## src/rtl/i2c_bit_sequencer.sv

```systemverilog
// I2C bit-level sequencer: shifts one byte out MSB first plus an ACK slot,
// generating SCL in four prescaled phases per bit and sampling SDA on the high phase.
module i2c_bit_sequencer #(
    parameter int PRESCALE_WIDTH = 8
) (
    input  logic                      clk,
    input  logic                      rst,
    input  logic                      start,
    input  logic                      release_req,
    input  logic [PRESCALE_WIDTH-1:0] prescale,
    input  logic [7:0]                tx_byte,
    input  logic                      sda_in,
    output logic                      scl_out,
    output logic                      sda_out,
    output logic                      busy,
    output logic                      done,
    output logic [7:0]                rx_byte,
    output logic                      ack
);

    localparam logic [1:0] ST_IDLE = 2'd0;
    localparam logic [1:0] ST_BIT  = 2'd1;
    localparam logic [1:0] ST_HOLD = 2'd2;

    logic [1:0]                state;
    logic [PRESCALE_WIDTH-1:0] p_lat;
    logic [PRESCALE_WIDTH-1:0] pcnt;
    logic [7:0]                tx_lat;
    logic [1:0]                phase;
    logic [3:0]                bit_cnt;
    logic                      sda_q;
    logic                      accept;
    logic                      phase_end;
    logic [2:0]                next_bit;

    // start is honoured from IDLE and HOLD only, and outranks release_req in HOLD
    assign accept    = start && (state != ST_BIT);
    assign phase_end = (pcnt == p_lat);
    assign next_bit  = bit_cnt[2:0] + 3'd1;

    assign busy    = (state == ST_BIT);
    assign scl_out = (state == ST_BIT) ? phase[1] : (state != ST_HOLD);
    assign sda_out = sda_q;

    always_ff @(posedge clk or posedge rst) begin
        if (rst) begin
            state   <= ST_IDLE;
            p_lat   <= '0;
            pcnt    <= '0;
            tx_lat  <= 8'h00;
            phase   <= 2'd0;
            bit_cnt <= 4'd0;
            sda_q   <= 1'b1;
            done    <= 1'b0;
            rx_byte <= 8'h00;
            ack     <= 1'b1;
        end else begin
            done <= 1'b0;
            if (accept) begin
                state   <= ST_BIT;
                p_lat   <= prescale;
                tx_lat  <= tx_byte;
                pcnt    <= '0;
                phase   <= 2'd0;
                bit_cnt <= 4'd0;
                sda_q   <= tx_byte[7];
            end else begin
                case (state)
                    ST_IDLE: ;
                    ST_HOLD: if (release_req) state <= ST_IDLE;
                    ST_BIT: begin
                        if (phase_end) begin
                            pcnt  <= '0;
                            phase <= phase + 2'd1;
                        end else begin
                            pcnt <= pcnt + 1'b1;
                        end
                        // last cycle of the SCL-high phase 2: the bus level is settled
                        if (phase_end && phase == 2'd2) begin
                            if (bit_cnt[3]) ack <= sda_in;
                            else            rx_byte[~bit_cnt[2:0]] <= sda_in;
                        end
                        if (phase_end && phase == 2'd3) begin
                            if (bit_cnt[3]) begin
                                state <= ST_HOLD;
                                done  <= 1'b1;
                                sda_q <= 1'b1;
                            end else begin
                                bit_cnt <= bit_cnt + 4'd1;
                                sda_q   <= (bit_cnt == 4'd7) ? 1'b1 : tx_lat[~next_bit];
                            end
                        end
                    end
                    default: state <= ST_IDLE;
                endcase
            end
        end
    end

endmodule

```

## config.mk

```make
export PLATFORM = ihp-sg13g2
export DESIGN_NAME = i2c_bit_sequencer
export DESIGN_NICKNAME = d
export VERILOG_FILES = /design/src/rtl/i2c_bit_sequencer.sv
export SDC_FILE = /design/constraint.sdc
export NUM_CORES = 1
export LEC_CHECK = 0
export BUFFER_PORTS_ARGS = -buffer_cell sg13g2_buf_2
export CORE_MARGIN = 24
export CORE_UTILIZATION = 61
export CTS_CLUSTER_DIAMETER = 30
export DETAILED_ROUTE_END_ITERATION = 10
export HOLD_SLACK_MARGIN = 0.03
export PLACE_DENSITY = 0.88
export SETUP_SLACK_MARGIN = 0.4
export SLEW_MARGIN = 10
export SYNTH_ARGS = -nofsm -noshare
export SYNTH_HDL_FRONTEND = slang
export SYNTH_SLANG_ARGS = --single-unit
```

## constraint.sdc

```tcl
create_clock -name clk -period 2.1 [get_ports clk]
set_input_delay 0.315 -clock clk [delete_from_list [all_inputs] [get_ports clk]]
set_output_delay 0.315 -clock clk [all_outputs]
set_load 0.1 [all_outputs]
```

==> results of run 1 <==
[state kept, by name, indices dropped and copies added (netlist names)]
| name | flops |
|---|---|
| sda_out | 1 |
| p_lat | 8 |
| ack | 1 |
| done | 1 |
| bit_cnt | 4 |
| rx_byte | 8 |
| state | 2 |
| tx_lat | 7 |
| phase | 2 |
| pcnt | 8 |
[metal layers]
metal,routed length [um],global-route usage (%),up-vias
Metal5,0,0,-
Metal4,94,0,0
Metal3,2739,8.726,19
Metal2,3226,13.67,691
Metal1,-,-,838
[cell families after synthesis]
kind of cell,count (synthesis),share of synthesized area (%)
xor gates and xnor gates,10,3.783
and+or+nand+nor,73,18.11
AOI/OAI and AO/OA,22,5.906
muxes,30,14.71
buffers and inverters,23,3.877
DFF,42,53.62
[final cells by class]
type,instances,share of cell area (%)
Clock inverter,6,0.7509
Sequential cell,42,47.31
Inverter,14,1.752
Clock buffer,9,3.004
Multi-Input combinational cell,135,37.63
Timing Repair Buffer,49,9.554
[worst register-to-register path, stage by stage, from the launching register on]
cell      delay [ns]
dfrbpq_1        0.21
xor2_1          0.12
nor3_1          0.22
nand3_1         0.28
buf_1           0.19
nor3_1          0.16
mux2_1          0.19
[metrics by stage]
stage	utilization (%)	cell area, um2	cells	setup WS [ns]
after global routing	72.64	4349	255	0.4554
after floorplan	-	3843	200	0.5978
after detailed placement	69.91	4186	240	0.6589
after global placement	69.91	4186	240	0.7045
final	72.64	4349	255	0.5810
after CTS	72.64	4349	255	0.5765
[report_power, final]
part	switching (mW)	internal (mW)
combinational	0.245	0.187
clock	0.176	0.166
sequential	0.111	1.28
total	0.533	1.63
[how the worst max path moves through the flow]
stage	startpoint	endpoint
2_1_floorplan	state[1]	scl_out
3_3_place_gp	pcnt[4]	rx_byte[6]
3_5_place_dp	pcnt[3]	rx_byte[5]
4_1_cts	state[1]	busy
5_1_grt	pcnt[3]	rx_byte[7]
6_report	state[0]	busy
[layout by cell type (no fill, tap or decap), types with 2 or more instances in the layout]
master and count:
dfrbpq_1 42, buf_2 33, mux2_1 29, inv_1 20
buf_1 16, nand2_1 15, nor2_1 11, nor3_1 11
o21ai_1 9, buf_4 9, xor2_1 8, nand3_1 7
and2_1 5, a22oi_1 5, nand2b_1 4, nand4_1 4
nor4_2 3, a21oi_1 3, nor2b_1 3, nor4_1 3
and3_1 2, a21o_1 2, a21oi_2 2, xnor2_1 2
==> out/summary.txt, run 1 <==
DR WL/cell - 23.76 um
Tot GR Track Use - 5.465%
WHS Endpoint - tx_lat[0]
Startpoint types - flip-flop
Pwr dens - 497.4 nW/um2
Hold path start - tx_byte[0]
Nets@finish - 272
WHS Path Cells - 2
Drt first pass iters - 4
Power, Total - 2.163 mW
Die Footprint - 16210 um2
Ports - 34
Worst-Margin Slew - 0.2852 ns
Num Clock Sinks - 42
Storage element area - 2058 um2
Sequential fraction of the synthesis area - 53.62%
Setup Crit Path Kind - flip-flop to output pin
Syn Inst Count - 200
Layout Skew - 0.005281 ns
Unique masters post-synth - 30
Drt initial violations - 73
ANT cells - 0
Worst EP required - 1.78 ns
Crit path max-delay family - buffers and inverters
Status - complete, no violations
Via density - 6.071
Worst rel slew slack - 88.62%
Final Cycle Share - 72.33%
WP buf/inv - 3
CP max stage cell - buf_2
Yosys warns - 1
Final setup fails - 0
Worst path max stage delay - 0.26 ns
LEAKAGE - 127.4 nW
Yosys reg bits - 42
First-pass GRT wire length - 9806 um
CTS H-tree depth - 3
Initial antenna violation count - 0
Clock Path Buffers - 2
RR Startpoint - pcnt[3]
Worst reg2reg setup slack - 0.62 ns
Total Routed Length - 6060 um
Fillers - 268
Max Freq - 0.6583 GHz
Synth top area share - 53.62%
Routed Antenna Nets - 0
Post-CTS Resized - 0
Core ar. - 5988 um2
Tmin final - 1.519 ns
Critical Path End Type - output pin
Most used DFF post-synth - dfrbpq_1
Clock slew at reported path FFs - 0.05 ns
Fin. max-slew vios - 0
Crit path max fanout - 7
Final Wtd Congestion - 0.4980
Worst Path Arrival - 1.20 ns
Reg2Reg Depth - 6
Worst R2R End - rx_byte[5]
Area leader, netlist - dfrbpq_1
Syn avg cell area - 19.19 um2
Clock root cell - buf_4
Largest net degree at the start of global routing - 9
Die Wd - 127.3 um
Final Hold Vio Count - 0
Tap cells - 0
Residual overflow from global routing - 0
Multi-input gate area - 1637 um2
TritonCTS clock tree - built
Vias in the first global route - 1594
Max VDD drop - 6384 uV
Mapped Nets - 221
Top cells by area, synth - dfrbpq_1, mux2_1, xor2_1, nand2_1, nor3_1
Vert. Die Dim - 127.3 um
Setup TNS - 0 ns
WHS - 0.2812 ns
Critical path depth in cells - 4
Share of cells above drive strength 1 - 18.82%
Crit-path cells - nand2b_1 -> inv_1 -> buf_1 -> buf_2
Setup Buffers After CTS - 0
Netlist Area Pre-Place - 3837 um2
Hold-fix buffers, CTS - 0
Dpl hpwl - 4805 um
TritonCTS Buffers - 9
Port Buffers - 33
Max-Cap Viols - 0
RSZ-0062 raised after global routing - no
Top-count cell post-synth - dfrbpq_1
Area Growth Syn to Fin - 13.33%
Max-fanout violation count - 0
Clock latency on the worst-skew pair - 0.22 ns
Row count - 20
DR DRC count - 0
Ranking of synthesized cells by instance count - dfrbpq_1, mux2_1, nand2_1, inv_1
Vias - 1548
Hold Path Class - primary input to flip-flop
Starting density of the core - 64.09%
No activity file was read; power rests on OpenSTA's default activity.
==> run 2, diff against run 1 <==
CORE_UTILIZATION = 56   (was 61)
PLACE_DENSITY = 0.82   (was 0.88)
clock period = 1.5 ns   (was 2.1 ns; I/O delays follow)
==> run 2 against run 1 <==
  * Register-to-register slack worse by 0.33 ns
  * Non-clock buffer count is 29 higher
  * Sequential power is 40% higher
  * Setup slack worse by 0.29 ns
  * Die area is 5.5% higher
  * Worst hold slack worse by 0.093 ns
  * Sequential share of layout area is 4.2 points lower
  * Power is 49% higher
  * Cell area is 11% higher
  * Utilization is 0.70 points higher
  * Via count is 11% higher
  * Global-route usage is 0.12 points lower
  * Largest cell class unchanged
==> out/summary.txt, run 2 (same netlist as run 1, synthesis figures left out) <==
Dpl hpwl - 4929 um (was 4805 um)
Combinational share of power - 24.7% (was 20.0%)
Setup ws final - 0.2895 ns (was 0.5810 ns)
Port Buffers - 33 (unchanged)
Fin. max-slew vios - 0 (unchanged)
Fraction of power consumed by sequential logic - 60.3% (was 64.2%)
First-pass GRT wire length - 10440 um (was 9806 um)
Vias in the first global route - 1701 (was 1594)
Core ar. - 6554 um2 (was 5988 um2)
Worst-Margin Slew - 0.2270 ns (was 0.2852 ns)
Top Registers - p_lat (8), pcnt (8), rx_byte (8) (unchanged)
Worst EP required - 1.61 ns (was 1.78 ns)
Most common cell after layout, fill and taps aside - buf_2 (was dfrbpq_1)
Final setup fails - 0 (unchanged)
TritonCTS clock tree - built (unchanged)
Tap cells - 0 (unchanged)
Vert. Die Dim - 130.8 um (was 127.3 um)
Clock Path Buffers - 2 (unchanged)
Pwr dens - 670.1 nW/um2 (was 497.4 nW/um2)
Max VDD drop - 4300 uV (was 6384 uV)
Clock root cell - buf_4 (unchanged)
Routed Antenna Nets - 0 (unchanged)
Clock slew at reported path FFs - 0.05 ns (about the same)
Final Cycle Share - 80.70%
Via density - 6.053 (was 6.071)
Final Hold Vio Count - 0 (unchanged)
Num Clock Sinks - 42 (unchanged)
Startpoint types - flip-flop (unchanged)
Drt initial violations - 112 (was 73)
Worst Path Arrival - 1.32 ns (was 1.20 ns)
WHS - 0.1877 ns (was 0.2812 ns)
Final design utilization - 73.34% (was 72.64%)
Die Wd - 130.8 um (was 127.3 um)
Switch Pwr - 0.8286 mW (was 0.5326 mW)
Hold-fix buffers, CTS - 0 (unchanged)
Setup Crit Path Kind - flip-flop to flip-flop (was flip-flop to output pin)
Tmin final - 1.210 ns
Post-place setup slack - 0.1505 ns (was 0.6589 ns)
Area Growth Syn to Fin - 25.25% (was 13.33%)
Crit path max fanout - 4 (was 7)
Worst rel slew slack - 90.95% (was 88.62%)
WHS Path Cells - 2 (unchanged)
Sw frac - 25.73% (was 24.62%)
Die Footprint - 17100 um2 (was 16210 um2)
Most frequent cells in the layout - buf_2, buf_1, dfrbpq_1, mux2_1, inv_1 (was dfrbpq_1, buf_2, mux2_1, inv_1, buf_1)
Initial antenna violation count - 0 (unchanged)
Row count - 21 (was 20)
Final Wtd Congestion - 0.5121 (was 0.4980)
Clock Power Share - 15.0% (was 15.8%)
Int Pwr - 2.392 mW (was 1.631 mW)
Setup TNS - 0 ns (unchanged)
Share of cells above drive strength 1 - 30.63% (was 18.82%)
Max-Cap Viols - 0 (unchanged)
Ports - 34 (unchanged)
Hold Path Class - primary input to flip-flop (unchanged)
DR DRC count - 0 (unchanged)
Residual overflow from global routing - 0 (unchanged)
DR WL/cell - 24.20 um (was 23.76 um)
Nets@finish - 301 (was 272)
ANT cells - 0 (unchanged)
TritonCTS Buffers - 9 (unchanged)
Tot GR Track Use - 5.348% (was 5.465%)
RSZ-0062 raised after global routing - yes (was no)
Total Routed Length - 6872 um (was 6060 um)
Starting density of the core - 58.55% (was 64.09%)
Vias - 1719 (was 1548)
Power, Total - 3.221 mW (was 2.163 mW)
Max Freq - 0.8261 GHz
CTS H-tree depth - 3 (unchanged)
Drt first pass iters - 4 (unchanged)
Clock latency on the worst-skew pair - 0.22 ns (about the same)
LEAKAGE - 139.9 nW (was 127.4 nW)
Status - complete, no violations (unchanged)
Largest net degree at the start of global routing - 9 (unchanged)
Reg2Reg Depth - 7 (was 6)
Critical Path End Type - flip-flop (was output pin)
Layout Skew - 0.006580 ns (was 0.005281 ns)
Max-fanout violation count - 0 (unchanged)
## run 2: final timing paths
path | to | slack, ns | from
setup / recovery | ack | 0.29 | pcnt[0]
hold / removal | tx_lat[2] | 0.19 | tx_byte[2]
setup reg to reg | ack | 0.29 | pcnt[0]
hold reg to reg | ack | 0.32 | ack
max in group asynchronous | pcnt[4] | 0.82 | rst
min in group asynchronous | p_lat[1] | 0.24 | rst
## run 2: metal layers
| metal | global-route usage [%] | wire length (um) | part of all wire (%) | vias up |
|---|---|---|---|---|
| Metal1 | - | - | - | 904 |
| Metal5 | 0 | 4 | 0.058 | - |
| Metal2 | 13.51 | 3634 | 53 | 748 |
| Metal4 | 0 | 359 | 5.2 | 2 |
| Metal3 | 8.464 | 2873 | 42 | 65 |
## run 2: area by class of cell
cell class / instances / area (um2)
multi-input combinational: 135 / 1742
fill: 293 / 1747
timing repair buffer: 78 / 743.9
clock inverter: 6 / 32.66
clock buffer: 9 / 130.6
inverter: 14 / 83.46
sequential: 42 / 2074
## run 2: critical path, cell delays in order (launching register included)
cell      delay, ns
dfrbpq_2       0.20
xor2_1         0.11
nor4_2         0.18
nand3_1        0.11
buf_4          0.11
buf_8          0.08
nor4_2         0.12
mux2_1         0.18
## run 2: power by group through the flow
stage / sequential (mW) / combinational, mW / clock [mW]
6_report: 1.94 / 0.795 / 0.484
5_1_grt: 1.96 / 0.871 / 0.534
4_1_cts: 1.94 / 0.713 / 0.495
3_5_place_dp: 1.97 / 0.628 / 0
3_3_place_gp: 1.96 / 0.618 / 0
2_1_floorplan: 1.93 / 0.496 / 0
## run 2: per-stage QoR
stage	area [um2]	instances
4_1_cts	4616	272
6_report	4806	284
3_3_place_gp	4284	243
5_1_grt	4806	284
2_1_floorplan	3896	200
3_5_place_dp	4284	243
## run 2: repair_timing
item                                    4_1_cts  5_1_grt
setup buffers                                14       12
endpoints found under the setup margin       39       40
gates resized for setup                      18       16
pin swaps                                    17       15
==> run 3, diff against run 2 <==
CORE_UTILIZATION = 51   (was 56)
PLACE_DENSITY = 0.78   (was 0.82)
clock period = 1.06 ns   (was 1.5 ns; I/O delays follow)
==> run 3 against run 2 <==
  * The flow now finishes with violations (setup timing)
  * Via count grew 17%
  * Clock-buffer cell count grew 1
  * Utilization grew 8.2 points
  * Critical path depth is the same
  * Sequential power grew 38%
  * Worst hold slack lost 0.068 ns
  * Clock skew grew 0.0065 ns
  * Flip-flop and latch count is the same
  * Cell area grew 22%
  * Final cell count grew 15%
  * Combinational power grew 81%
  * Highest routed layer is now Metal4
==> out/summary.txt, run 3 (same netlist as run 1, synthesis figures left out) <==
Clock Path Buffers - 2 (unchanged)
Clock root cell - buf_4 (unchanged)
Final Cycle Share - 119.8% (was 80.70%)
Die Footprint - 18160 um2 (was 17100 um2)
Metal2 wire length - 5177 um (was 3634 um)
Via density - 6.146 (was 6.053)
ANT cells - 0 (unchanged)
Tap cells - 0 (unchanged)
LEAKAGE - 148.9 nW (was 139.9 nW)
Total Routed Length - 9551 um (was 6872 um)
DR WL Metal3 - 3815 um (was 2873 um)
DR WL/cell - 29.12 um (was 24.20 um)
Final Instance Area - 5859 um2 (was 4806 um2)
Routed Antenna Nets - 0 (unchanged)
Final Hold Vio Count - 0 (unchanged)
Share of cells above drive strength 1 - 32.01% (was 30.63%)
WHS - 0.1192 ns (was 0.1877 ns)
Combinational share of power - 29.7% (was 24.7%)
Vert. Die Dim - 134.7 um (was 130.8 um)
Placed instance count - 280 (was 243)
Most common cell after layout, fill and taps aside - buf_1 (was buf_2)
Hold Path Class - primary input to flip-flop (unchanged)
Die Wd - 134.7 um (was 130.8 um)
Dpl hpwl - 5279 um (was 4929 um)
Max-fanout violation count - 0 (unchanged)
Worst Path Arrival - 1.38 ns (was 1.32 ns)
Initial antenna violation count - 0 (unchanged)
Clock Power Share - 15.1% (was 15.0%)
Setup ws final - -0.2096 ns (was 0.2895 ns)
Final setup fails - 43 (was 0)
Max Freq - 0.7877 GHz (was 0.8261 GHz)
Area Growth Syn to Fin - 52.67% (was 25.25%)
DR DRC count - 0 (unchanged)
Sw frac - 26.58% (was 25.73%)
Port Buffers - 33 (unchanged)
First-pass GRT wire length - 12820 um (was 10440 um)
Tmin final - 1.270 ns (was 1.210 ns)
Clock slew at reported path FFs - 0.05 ns (about the same)
Core ar. - 7185 um2 (was 6554 um2)
Clock latency on the worst-skew pair - 0.23 ns (was 0.22 ns)
Setup Crit Path Kind - flip-flop to flip-flop (unchanged)
Post-DP Area - 4714 um2 (was 4284 um2)
Vias - 2016 (was 1719)
Post-Layout Cell Count - 328 (was 284)
Drt first pass iters - 4 (unchanged)
Largest net degree at the start of global routing - 9 (unchanged)
Int Pwr - 3.554 mW (was 2.392 mW)
Critical Path End Type - flip-flop (unchanged)
Layout Skew - 0.01309 ns (was 0.006580 ns)
Residual overflow from global routing - 0 (unchanged)
Vias in the first global route - 1962 (was 1701)
Nets@finish - 344 (was 301)
Ports - 34 (unchanged)
Pwr dens - 826.3 nW/um2 (was 670.1 nW/um2)
Starting density of the core - 53.41% (was 58.55%)
CTS H-tree depth - 3 (unchanged)
Max VDD drop - 6736 uV (was 4300 uV)
Worst-Margin Slew - 0.2647 ns (was 0.2270 ns)
Final Wtd Congestion - 0.5076 (was 0.5121)
Failing checks - setup timing
Row count - 22 (was 21)
Num Clock Sinks - 42 (unchanged)
Top Registers - p_lat (8), pcnt (8), rx_byte (8) (unchanged)
Max-Cap Viols - 0 (unchanged)
Switch Pwr - 1.287 mW (was 0.8286 mW)
Top layer reached by signal wires - Metal4 (was Metal5)
Final design utilization - 81.54% (was 73.34%)
DR WL Metal4 - 557 um (was 359 um)
Startpoint types - flip-flop (unchanged)
Tot GR Track Use - 6.466% (was 5.348%)
Most frequent cells in the layout - buf_1, mux2_1, dfrbpq_1, buf_2 (was buf_2, buf_1, dfrbpq_1, mux2_1, inv_1)
Worst rel slew slack - 89.44% (was 90.95%)
Status - complete, but fails checks (was complete, no violations)
Drt initial violations - 215 (was 112)
Fin. max-slew vios - 0 (unchanged)
RSZ-0062 raised after global routing - yes (unchanged)
TritonCTS Buffers - 9 (unchanged)
TritonCTS clock tree - built (unchanged)
Crit path max fanout - 6 (was 4)
Fraction of power consumed by sequential logic - 55.2% (was 60.3%)
Worst EP required - 1.17 ns (was 1.61 ns)
==> run 3: cell types whose count changed in the layout (fill, tap and decap cells not counted), moves of 6 or more <==
cell / before / now
buf_1: 34 / 64
buf_16: 0 / 16
buf_2: 36 / 26
buf_8: 6 / 14
dfrbpq_1: 33 / 27
dfrbpq_2: 9 / 15
==> run 3: layer usage <==
| metal | vias to the layer above | global-route usage (%) |
|---|---|---|
| Metal5 | - | 0 |
| Metal4 | 0 | 0.1291 |
| Metal3 | 86 | 9.489 |
| Metal2 | 950 | 17.14 |
| Metal1 | 980 | - |
==> run 3: timing repair <==
item	4_1_cts	5_1_grt
setup buffers	18	14
cloned	0	0
pin swaps	10	4
endpoints found under the setup margin	55	55
gates resized for setup	61	23
hold buffers	0	0
==> run 3: per-stage QoR <==
step / setup TNS (ns) / total power [mW] / setup slack [ns]
4_1_cts: -2.215 / 4.693 / -0.1453
3_3_place_gp: -1.169 / 3.870 / -0.1078
5_1_grt: -6.612 / 5.053 / -0.2909
2_1_floorplan: -2.115 / 3.452 / -0.1948
3_5_place_dp: -1.983 / 3.910 / -0.1639
6_report: -3.802 / 4.841 / -0.2096
==> run 3: final cells by class <==
cell class                      count  area [um2]
Multi-Input combinational cell    135        1720
Timing Repair Buffer              121        1778
Clock inverter                      6       32.66
Fill cell                         236        1326
Clock buffer                       10       137.9
Sequential cell                    42        2085
Inverter                           14       105.2
==> run 3: path summary, 6_finish.rpt <==
check | from | end | slack (ns) | cells after the start
min in group asynchronous | rst | phase[0] | 0.16 | 2
worst min register to register | tx_lat[0] | tx_lat[0] | 0.32 | 1
worst max-delay path | pcnt[0] | rx_byte[7] | -0.21 | 7
worst max register to register | pcnt[0] | rx_byte[7] | -0.21 | 7
max in group asynchronous | rst | bit_cnt[1] | 0.56 | 3
worst min-delay path | tx_byte[4] | tx_lat[4] | 0.12 | 2
==> run 3: power groups by stage <==
stage | combinational, mW | sequential (mW) | clock (mW)
2_1_floorplan | 0.715 | 2.74 | 0
3_3_place_gp | 1.19 | 2.68 | 0
3_5_place_dp | 1.23 | 2.68 | 0
4_1_cts | 1.33 | 2.66 | 0.706
5_1_grt | 1.56 | 2.70 | 0.795
6_report | 1.44 | 2.67 | 0.731
==> run 3: worst max-delay path, stage by stage, from the launching register on <==
cell,delay (ns)
dfrbpq_2,0.19
xor2_1,0.11
nor4_2,0.17
nand3_1,0.13
buf_4,0.13
buf_2,0.10
nor3_2,0.12
mux2_1,0.20
